File: src/rtl/port_rd_pkg.sv
// Shared types and constants for the per-port read scheduler.
package port_rd_pkg;

    localparam int unsigned DEF_NUM_QUEUES = 8;
    localparam int unsigned DEF_WEIGHT_W   = 4;

    typedef enum logic {
        SCAN   = 1'b0,
        RELOAD = 1'b1
    } state_e;

    function automatic int unsigned qid_w(input int unsigned n);
        return (n < 2) ? 1 : $clog2(n);
    endfunction

endpackage

File: src/rtl/prio_enc_lsb.sv
// Lowest-index-first priority encoder: index of the lowest set request bit.
module prio_enc_lsb #(
    parameter int unsigned WIDTH = 8,
    parameter int unsigned IDX_W = 3
) (
    input  logic [WIDTH-1:0] req_i,
    output logic [IDX_W-1:0] idx_o,
    output logic             any_o
);

    always_comb begin
        idx_o = '0;
        any_o = 1'b0;
        for (int unsigned i = 0; i < WIDTH; i++) begin
            if (req_i[i] && !any_o) begin
                idx_o = IDX_W'(i);
                any_o = 1'b1;
            end
        end
    end

endmodule

File: src/rtl/port_rd_wrr_sched.sv
// Per-port read scheduler: strict priority or credit-based WRR over NUM_QUEUES queues.
// Optional round counter enabled by defining PORT_RD_WRR_STATS_EN.
module port_rd_wrr_sched
    import port_rd_pkg::*;
#(
    parameter int unsigned NUM_QUEUES = DEF_NUM_QUEUES,
    parameter int unsigned WEIGHT_W   = DEF_WEIGHT_W
) (
    input  logic                           clk,
    input  logic                           rst,
    input  logic                           wrr_en,
    input  logic [NUM_QUEUES*WEIGHT_W-1:0] weight,
    input  logic [NUM_QUEUES-1:0]          queue_empty,
    input  logic                           prior_update,
    output logic [qid_w(NUM_QUEUES)-1:0]   prior_next,
    output logic                           prior_valid,
    output logic [15:0]                    round_cnt
);

    localparam int unsigned QID_W = qid_w(NUM_QUEUES);

    state_e              state_q, state_d;
    logic [WEIGHT_W-1:0] credit_q [NUM_QUEUES];
    logic [WEIGHT_W-1:0] credit_d [NUM_QUEUES];
    logic [QID_W-1:0]    prior_next_q, prior_next_d;
    logic                prior_valid_q, prior_valid_d;
    logic                init_q;

    logic [NUM_QUEUES-1:0] elig;
    logic [QID_W-1:0]      sel_idx;
    logic                  sel_any;
    logic                  upd_ok;
    logic                  reload_all;

    always_comb begin
        for (int unsigned i = 0; i < NUM_QUEUES; i++) begin
            elig[i] = ~queue_empty[i] & (~wrr_en | (credit_q[i] != '0));
        end
    end

    prio_enc_lsb #(
        .WIDTH (NUM_QUEUES),
        .IDX_W (QID_W)
    ) u_enc (
        .req_i (elig),
        .idx_o (sel_idx),
        .any_o (sel_any)
    );

    assign upd_ok     = prior_update & prior_valid_q;
    // init_q makes the first post-reset edge load credits from the live weights
    assign reload_all = init_q | ~wrr_en | (state_q == RELOAD);

    always_comb begin
        state_d       = SCAN;
        prior_next_d  = sel_idx;
        prior_valid_d = sel_any & ~upd_ok & ~init_q & (state_q == SCAN);
        case (state_q)
            SCAN:    if (wrr_en && !init_q && !sel_any && !(&queue_empty)) state_d = RELOAD;
            RELOAD:  state_d = SCAN;
            default: state_d = SCAN;
        endcase
    end

    always_comb begin
        for (int unsigned i = 0; i < NUM_QUEUES; i++) begin
            credit_d[i] = credit_q[i];
            if (reload_all) begin
                credit_d[i] = (weight[i*WEIGHT_W +: WEIGHT_W] == '0) ? WEIGHT_W'(1)
                                                                      : weight[i*WEIGHT_W +: WEIGHT_W];
            end else if (upd_ok && (prior_next_q == QID_W'(i)) && (credit_q[i] != '0)) begin
                credit_d[i] = credit_q[i] - WEIGHT_W'(1);
            end
        end
    end

    always_ff @(posedge clk or posedge rst) begin
        if (rst) begin
            state_q       <= SCAN;
            prior_next_q  <= '0;
            prior_valid_q <= 1'b0;
            init_q        <= 1'b1;
            for (int unsigned i = 0; i < NUM_QUEUES; i++) credit_q[i] <= '0;
        end else begin
            state_q       <= state_d;
            prior_next_q  <= prior_next_d;
            prior_valid_q <= prior_valid_d;
            init_q        <= 1'b0;
            for (int unsigned i = 0; i < NUM_QUEUES; i++) credit_q[i] <= credit_d[i];
        end
    end

    assign prior_next  = prior_next_q;
    assign prior_valid = prior_valid_q;

`ifdef PORT_RD_WRR_STATS_EN
    logic [15:0] round_cnt_q;

    always_ff @(posedge clk or posedge rst) begin
        if (rst) begin
            round_cnt_q <= '0;
        end else if (state_q == RELOAD) begin
            round_cnt_q <= round_cnt_q + 16'd1;
        end
    end

    assign round_cnt = round_cnt_q;
`else
    assign round_cnt = '0;
`endif

endmodule

File: config.mk
export PLATFORM = ihp-sg13g2
export DESIGN_NAME = port_rd_wrr_sched
export DESIGN_NICKNAME = d
export VERILOG_FILES = /design/src/rtl/port_rd_pkg.sv /design/src/rtl/prio_enc_lsb.sv /design/src/rtl/port_rd_wrr_sched.sv
export SDC_FILE = /design/constraint.sdc
export NUM_CORES = 1
export LEC_CHECK = 0
export BUFFER_PORTS_ARGS = -buffer_cell sg13g2_buf_1
export CAP_MARGIN = 10
export CORE_UTILIZATION = 45
export DETAILED_ROUTE_END_ITERATION = 8
export PLACE_DENSITY = 0.82
export REMOVE_ABC_BUFFERS = 1
export SLEW_MARGIN = 15
export SYNTH_ARGS = -nofsm -noshare
export SYNTH_HDL_FRONTEND = slang
export SYNTH_SLANG_ARGS = --single-unit
export TNS_END_PERCENT = 30
File: constraint.sdc
create_clock -name clk -period 1.8 [get_ports clk]
set_input_delay 0.09 -clock clk [delete_from_list [all_inputs] [get_ports clk]]
set_output_delay 0.09 -clock clk [all_outputs]
set_load 0.005 [all_outputs]
==> results of run 1 <==
## sequential cells by signal, indices dropped and copies added, names as in the netlist
name / cells
init_q: 1
prior_next: 3
credit_q: 32
prior_valid: 1
state_q: 1
## area by class of cell
cell class | instances | area (µm²)
Timing Repair Buffer | 63 | 461
Inverter | 9 | 49.0
Fill cell | 496 | 3990
Clock buffer | 9 | 131
Multi-Input combinational cell | 184 | 1960
Sequential cell | 38 | 1860
Clock inverter | 2 | 10.9
Tie cell | 17 | 123
## worst paths after layout
kind,startpoint,end,slack [ns],cells after the start
max in group asynchronous,rst,credit_q[20],1.11,4
worst max-delay path,prior_valid,credit_q[13],0.61,5
min in group asynchronous,rst,credit_q[0],0.20,2
worst min-delay path,weight[18],credit_q[14],0.03,3
worst max register to register,prior_valid,credit_q[13],0.61,5
worst min register to register,credit_q[3],credit_q[3],0.31,2
## kinds of logic (layout without fill, tap and decap cells)
logic type	after synthesis	in the layout	share of synthesized area, %
AND/OR/NAND/NOR	110	110	27.7
flip-flops	38	38	45.7
XOR/XNOR	19	19	6.78
AO/OA/AOI/OAI	54	54	13.2
buffers and inverters	34	83	5.84
multiplexers	1	1	0.446
other	2	17	0.357
## metrics by stage
step	util, %	std cells	instance area, µm²	worst slack (ns)
after CTS	53.5	322	4590	0.627
after detailed placement	51.9	311	4450	0.638
after global routing	53.5	322	4590	0.532
final	53.5	322	4590	0.607
after floorplan	-	248	3990	0.333
after global placement	51.9	311	4450	0.682
## placed cells by master (no fill, tap or decap)
| master | Yosys | routed |
|---|---|---|
| nor3_2 | 2 | 2 |
| nor2_2 | 2 | 2 |
| nand2_1 | 24 | 24 |
| nand2b_1 | 7 | 7 |
| or2_1 | 2 | 2 |
| xnor2_1 | 16 | 16 |
| or2_2 | 1 | 1 |
| buf_2 | 4 | 2 |
| nor3_1 | 23 | 23 |
| a21o_1 | 5 | 5 |
| tielo | 1 | 16 |
| buf_4 | 0 | 9 |
| nor4_1 | 3 | 3 |
| nor2b_1 | 7 | 7 |
| or3_1 | 4 | 4 |
| and2_1 | 5 | 5 |
| dfrbpq_1 | 38 | 38 |
| o21ai_1 | 23 | 23 |
| nand4_1 | 2 | 2 |
| buf_1 | 21 | 61 |
| nor4_2 | 11 | 11 |
| and3_1 | 1 | 1 |
| nand3b_1 | 1 | 1 |
| a221oi_1 | 1 | 1 |
| nand3_1 | 5 | 5 |
| a21oi_2 | 4 | 4 |
| nor2_1 | 10 | 10 |
| mux2_1 | 1 | 1 |
| inv_1 | 9 | 11 |
| a21oi_1 | 21 | 21 |
| tiehi | 1 | 1 |
| xor2_1 | 3 | 3 |
## worst min-delay path: stages
cell and delay (ns):
buf_1 0.06, nand2_1 0.03, o21ai_1 0.04
## metal layers
layer | vias up | wire [µm] | track usage (%)
Metal1 | 1019 | - | -
Metal2 | 804 | 4000 | 16.1
Metal3 | 36 | 3620 | 10.6
Metal4 | 0 | 209 | 0
Metal5 | - | 0 | 0
## power breakdown
part           switching, mW  internal [mW]
combinational          0.102         0.0792
clock                  0.198          0.187
sequential            0.0479           1.20
total                  0.348           1.46
==> results by group, run 1 <==
Global routing
  • Gr usage total: 6.49%
  • Largest net degree at the start of global routing: 9
  • GR Overflow Total: 0
  • Vias in the first global route: 2014
  • Initial antenna violation count: 0
  • First-pass GRT wire length: 12.4 mm

Clock tree
  • Worst skew pair latency: 0.22 ns
  • Setup bufs post-CTS: 0
  • Longest Clk Path Bufs: 2
  • Clock Sinks: 38
  • CTS clk-pin slew, worst paths: 0.05 ns
  • Cts hold-fix bufs: 0
  • CTS H-tree depth: 3
  • CTS resizes: 0
  • TritonCTS clock tree: done
  • Clk root buf: buf_4
  • Num CTS Buffers: 9

STA
  • Minimum clock period: 1.19 ns
  • Period utilization: 66.3%
  • Clock skew: 0.00566 ns
  • Max-fanout violation count: 0
  • Max-slew violations: 0
  • Fmax: 838 MHz
  • Tightest Pin Transition: 0.296 ns
  • Hold Fails Final Rpt: 0
  • Max transition margin: 88.2%
  • Setup violations, final: 0
  • Hold_ws: 0.0323 ns
  • RSZ-0062 raised after global routing: false
  • Setup TNS: 0 ns

Floorplan
  • IO Pins: 64
  • Core Region: 0.00858 mm²
  • Die X: 130 µm
  • Die area: 0.0169 mm²
  • Cell Rows: 24
  • Initial Util: 47.4%
  • Well tap count: 0
  • Die Span Y: 130 µm

Detailed routing
  • Drt total wl: 7.82 mm
  • Wire per inst: 24.3 µm
  • Initial DRC Count: 124
  • Pre-Repair DR Iteration Count: 4
  • Detail Route Antenna Nets: 0
  • DR DRC count: 0
  • Detailed-route via count: 1859
  • Vias per Instance: 5.77

Worst setup path
  • Worst stage delay on the critical path: 0.28 ns
  • Family with the most delay on the worst path: simple AND/OR/NAND/NOR gates
  • Slowest-stage cell, CP: nand3_1
  • Crit path cell chain: nand3_1, nor4_2, nor2b_1, xnor2_1, o21ai_1
  • Crit start category: flop
  • WP data arrival: 1.30 ns
  • CP required: 1.91 ns
  • CP Max Fanout: 7
  • CP Capture Type: flop
  • Buf/Inv on CP: 0
  • Crit Path Category: reg -> reg

Finish
  • ANT cells: 0
  • Nets@finish: 366
  • Area grow syn2layout: 12.8%
  • Share of cells above drive strength 1: 9.63%

Synth
  • Cells after Synth: 258
  • Area contributors post-synth: dfrbpq_1 46%, nor4_2 5.9%, xnor2_1 5.7%
  • Count leader, synth: dfrbpq_1
  • Yosys top cell by area: dfrbpq_1
  • Yosys warns: 1
  • Cell Area, Synth: 0.00407 mm²
  • Yosys reg bits: 38
  • Post-synthesis sequential area ratio: 45.7%
  • Top FF cell, synth: dfrbpq_1
  • Top cells by count, synth: 38 x dfrbpq_1, 24 x nand2_1, 23 x nor3_1, 23 x o21ai_1
  • Mean post-synth cell area: 15.8 µm²
  • Post-synth top area share: 45.7%
  • Unique cell type count in the Yosys netlist: 31

Placed design
  • IO Port Bufs: 47
  • Dpl hpwl: 6.39 mm
  • Routability congestion estimate from global placement: 0.562

Power
  • Leakage: 267 nW
  • Power Dens Cells: 395 mW/mm²
  • PnR Total Power: 1.81 mW
  • IR drop worst, VDD: 3.16 mV

Run status
  • Status: completed

Run
  • MaxCap Viol Count: 0

Worst hold path
  • Path category of the worst min-delay check: in -> reg
Power figures use the tool's default switching activity.
==> run 2, diff against run 1 <==
PLACE_DENSITY = 0.85   (was 0.82)
clock period = 1 ns   (was 1.8 ns; I/O delays follow)
==> run 2 against run 1 <==
The flow now finishes with violations (setup timing). Worst hold slack worse by 0.019 ns. Die area unchanged. Design area up 19%. Clock skew up 0.00083 ns. Sequential power up 78%. Power up 88%. Combinational power rose to 2.7 times the previous value. Clock power up 81%. Critical path depth up 1. Register-to-register slack worse by 0.69 ns.
==> results by group, run 2 (same netlist as run 1, synthesis figures left out) <==
Detailed routing
  • Detail Route Antenna Nets: 0
  • Initial DRC Count: 111
  • Pre-Repair DR Iteration Count: 4
  • Metal2 WL: 4.87 mm
  • Wire per inst: 23.1 µm
  • Metal3 routed WL: 3.75 mm
  • Drt total wl: 8.98 mm
  • Vias per Instance: 5.48
  • Metal4 WL: 327 µm
  • Detailed-route via count: 2131
  • DR DRC count: 0

Placed design
  • Post-Place Cells: 348
  • Routability congestion estimate from global placement: 0.534
  • IO Port Bufs: 47
  • DP Worst Slack: -0.0768 ns
  • Dpl hpwl: 6.85 mm

Floorplan
  • Cell Rows: 24
  • IO Pins: 64
  • Core Region: 0.00858 mm²
  • Well tap count: 0
  • Die X: 130 µm
  • Die Span Y: 130 µm
  • Die area: 0.0169 mm²
  • Initial Util: 47.4%

Worst hold path
  • Path category of the worst min-delay check: in -> reg

STA
  • Setup slack after layout: -0.0858 ns
  • Hold_ws: 0.0137 ns
  • Clock skew: 0.00649 ns
  • Max-fanout violation count: 0
  • Hold Fails Final Rpt: 0
  • Minimum clock period: 1.09 ns
  • Max transition margin: 90.0%
  • Tightest Pin Transition: 0.250 ns
  • Max-slew violations: 0
  • Fmax: 921 MHz
  • Setup violations, final: 20
  • RSZ-0062 raised after global routing: true
  • Period utilization: 109%

Clock tree
  • Worst skew pair latency: 0.23 ns
  • CTS clk-pin slew, worst paths: 0.05 ns
  • Longest Clk Path Bufs: 2
  • CTS H-tree depth: 3
  • TritonCTS clock tree: done
  • Clk root buf: buf_4
  • Clock Sinks: 38
  • Num CTS Buffers: 9

Finish
  • Final Core Density: 63.7%
  • Leading cell type in the layout, fill and taps excluded: buf_1
  • Max reg flops: 32
  • Largest Register: credit_q
  • Filler cells: 450
  • Register area: 0.00187 mm²
  • ANT cells: 0
  • Nets@finish: 433
  • Fin cells: 389
  • Share of cells above drive strength 1: 16.2%
  • Area grow syn2layout: 34.4%
  • Most frequent cells in the layout: 95 x buf_1, 33 x dfrbpq_1, 23 x o21ai_1, 23 x nand2_1
  • Footprint of the multi-input gates: 0.00203 mm²

Worst setup path
  • Buf/Inv on CP: 1
  • Crit path cell chain: nand3b_1, buf_4, or3_1, nor3_2, xnor2_1, o21ai_1
  • CP Capture Type: flop
  • WP data arrival: 1.18 ns
  • Family with the most delay on the worst path: simple AND/OR/NAND/NOR gates
  • CP required: 1.10 ns
  • Crit Path Category: reg -> reg
  • CP Max Fanout: 4
  • Slowest-stage cell, CP: dfrbpq_2
  • Crit start category: flop
  • Worst stage delay on the critical path: 0.19 ns

Global routing
  • First-pass GRT wire length: 13.9 mm
  • GR Overflow Total: 0
  • Initial antenna violation count: 0
  • Largest net degree at the start of global routing: 9
  • Vias in the first global route: 2207
  • Gr usage total: 7.32%

Power
  • Leakage: 226 nW
  • Power Dens Cells: 624 mW/mm²
  • IR drop worst, VDD: 6.56 mV

Run status
  • Status: complete, but fails checks
  • Failing checks: setup timing

Run
  • MaxCap Viol Count: 0
run 2: area by class of cell:
type                    count  share of cell area, %
tie cells                  17                   2.26
multi-input cells         184                   37.1
clock inverters             2                  0.199
clock buffers               9                   2.39
repair buffers            130                   22.9
inverters                   9                  0.929
flip-flops and latches     38                   34.2
run 2: through the flow:
stage,power (mW),TNS (ns),cell area (µm²)
floorplan,2.45,-4.43,3990
global placement,2.63,-0.0428,4820
detailed placement,2.65,-0.659,4820
CTS,3.39,-0.0869,5320
global route,3.55,-2.67,5470
finish,3.41,-0.799,5470
run 2: routing by layer:
| metal | part of all wire (%) | vias up | GRT usage [%] |
|---|---|---|---|
| Metal4 | 3.6 | 3 | 0.220 |
| Metal1 | - | 1156 | - |
| Metal3 | 42 | 52 | 10.7 |
| Metal2 | 54 | 920 | 19.5 |
| Metal5 | 0.27 | - | 0 |
run 2: what timing repair did:
item	CTS	global route
setup buffers	5	4
endpoints found under the hold margin	18	3
pin swaps	10	19
hold buffers	18	3
setup endpoints to repair	26	35
gates resized for setup	5	17
run 2: where the power goes:
| group | total (mW) | internal, mW | switching [mW] |
|---|---|---|---|
| clock | 0.696 | 0.336 | 0.360 |
| sequential | 2.23 | 2.16 | 0.0657 |
| combinational | 0.489 | 0.245 | 0.245 |
run 2: worst paths after layout:
path / start / endpoint / slack, ns / cells past startpoint
max: prior_next[2] / credit_q[22] / -0.09 / 6
min: weight[7] / credit_q[27] / 0.01 / 2
max reg2reg: prior_next[2] / credit_q[22] / -0.09 / 6
min reg2reg: credit_q[3] / credit_q[3] / 0.30 / 2
max in group asynchronous: rst / credit_q[14] / 0.56 / 4
min in group asynchronous: rst / credit_q[20] / 0.13 / 2
==> run 3, diff against run 2 <==
SKIP_CTS_REPAIR_TIMING = 1   (was unset)
SKIP_LAST_GASP = 1   (was unset)
==> run 3 against run 2 <==
The flow finishes with violations (hold timing, setup timing). Via count fell by 1.6%. Final cell count decreased by 1.3%. Sequential power about the same. Critical path depth unchanged. Worst hold slack worse by 0.016 ns. Clock skew barely moved. Count of clock-buffer cells in the layout is the same. Die area unchanged. Wire length decreased by 2.2%. Non-clock buffer count shrank 5. Power is 0.79% lower.
==> results by group, run 3 (same netlist as run 1, synthesis figures left out) <==
Global routing
  • First-pass GRT wire length: 13.0 mm
  • Metal3 usage: 10.3%
  • Initial antenna violation count: 0
  • Vias in the first global route: 2088
  • GR Overflow Total: 0
  • GRT Metal4 Usage: 0.110%
  • Gr usage total: 6.87%
  • Global routing usage on Metal2: 18.1%
  • Largest net degree at the start of global routing: 9
  • Most used routing layer in global routing: Metal2

Clock tree
  • Clk root buf: buf_4
  • CTS H-tree depth: 3
  • Longest Clk Path Bufs: 2
  • CTS clk-pin slew, worst paths: 0.04 ns
  • TritonCTS clock tree: done
  • Clock Sinks: 38
  • Worst skew pair latency: 0.23 ns
  • Num CTS Buffers: 9

Placed design
  • Area of placed instances: 0.00482 mm²
  • Post-Place Cells: 348
  • IO Port Bufs: 47
  • Routability congestion estimate from global placement: 0.534
  • Dpl hpwl: 6.85 mm

STA
  • Minimum clock period: 1.12 ns
  • Tightest Pin Transition: 0.270 ns
  • RSZ-0062 raised after global routing: true
  • Setup slack after layout: -0.119 ns
  • Hold_ws: -0.00211 ns
  • Max transition margin: 89.3%
  • Setup violations, final: 19
  • Max-fanout violation count: 0
  • Period utilization: 112%
  • Clock skew: 0.00619 ns
  • Hold Fails Final Rpt: 1
  • Fmax: 894 MHz
  • Max-slew violations: 0

Worst setup path
  • Worst reg-to-reg path cell count: 6
  • CP required: 1.12 ns
  • Crit Path Category: reg -> reg
  • CP Max Fanout: 3
  • Crit start category: flop
  • WP data arrival: 1.24 ns
  • CP Capture Type: flop

Floorplan
  • Core Region: 0.00858 mm²
  • Well tap count: 0
  • IO Pins: 64
  • Cell Rows: 24
  • Die Span Y: 130 µm
  • Die X: 130 µm
  • Die area: 0.0169 mm²
  • Initial Util: 47.4%

Finish
  • Final Core Density: 62.2%
  • ANT cells: 0
  • Footprint of the multi-input gates: 0.00198 mm²
  • Max reg flops: 32
  • Register area: 0.00187 mm²
  • Area grow syn2layout: 31.1%
  • Most frequent cells in the layout: 96 x buf_1, 33 x dfrbpq_1, 23 x nor3_1, 23 x o21ai_1, 23 x nand2_1
  • Largest Register: credit_q
  • Leading cell type in the layout, fill and taps excluded: buf_1
  • Share of cells above drive strength 1: 13.5%
  • Filler cells: 461
  • Post-route cell area: 0.00534 mm²
  • Fin cells: 384
  • Nets@finish: 428

Detailed routing
  • Wire per inst: 22.9 µm
  • Pre-Repair DR Iteration Count: 4
  • Initial DRC Count: 105
  • Vias per Instance: 5.46
  • Detailed-route via count: 2096
  • Detail Route Antenna Nets: 0
  • DR DRC count: 0
  • Drt total wl: 8.78 mm

Power
  • PnR Total Power: 3.39 mW
  • IR drop worst, VDD: 5.28 mV
  • Leakage: 232 nW
  • Power Dens Cells: 635 mW/mm²

Run status
  • Failing checks: hold timing, setup timing
  • Status: complete, but fails checks

Run
  • MaxCap Viol Count: 0

Worst hold path
  • Path category of the worst min-delay check: in -> reg
  • Hold depth: 3
[run 3: path summary, 6_finish.rpt]
path | start | slack, ns | to
min reg2reg | credit_q[3] | 0.30 | credit_q[3]
min | weight[30] | -0.002 | credit_q[2]
max | prior_next[2] | -0.12 | credit_q[27]
max in group asynchronous | rst | 0.59 | credit_q[9]
max reg2reg | prior_next[2] | -0.12 | credit_q[27]
min in group asynchronous | rst | 0.09 | credit_q[23]
[run 3: cell type report]
type	instances	area share, %
Clock buffer	9	2.45
Clock inverter	2	0.204
Inverter	9	0.918
Multi-Input combinational cell	184	37.1
Sequential cell	38	35.1
Tie cell	17	2.31
Timing Repair Buffer	125	22.0
[run 3: power by group]
part / internal [mW] / switching (mW) / total [mW]
clock: 0.336 / 0.355 / 0.691
combinational: 0.232 / 0.234 / 0.466
sequential: 2.16 / 0.0664 / 2.23
[run 3: critical path, cell delays in order (launching register included)]
cell,delay [ns]
dfrbpq_2,0.19
nand3b_1,0.18
buf_1,0.13
or3_1,0.19
nor3_2,0.12
a21oi_1,0.09
a21o_1,0.11
[run 3: through the flow]
step	TNS, ns	setup slack (ns)
4_1_cts	-1.02	-0.0994
6_report	-1.21	-0.119
2_1_floorplan	-4.43	-0.467
3_3_place_gp	-0.0428	-0.0143
5_1_grt	-2.94	-0.180
3_5_place_dp	-0.659	-0.0768
[run 3: routing by layer]
layer | share of wire, % | vias up | routed length [µm]
Metal1 | - | 1141 | -
Metal2 | 56 | 922 | 4920
Metal3 | 42 | 33 | 3650
Metal4 | 2.3 | 0 | 202
Metal5 | 0 | - | 0
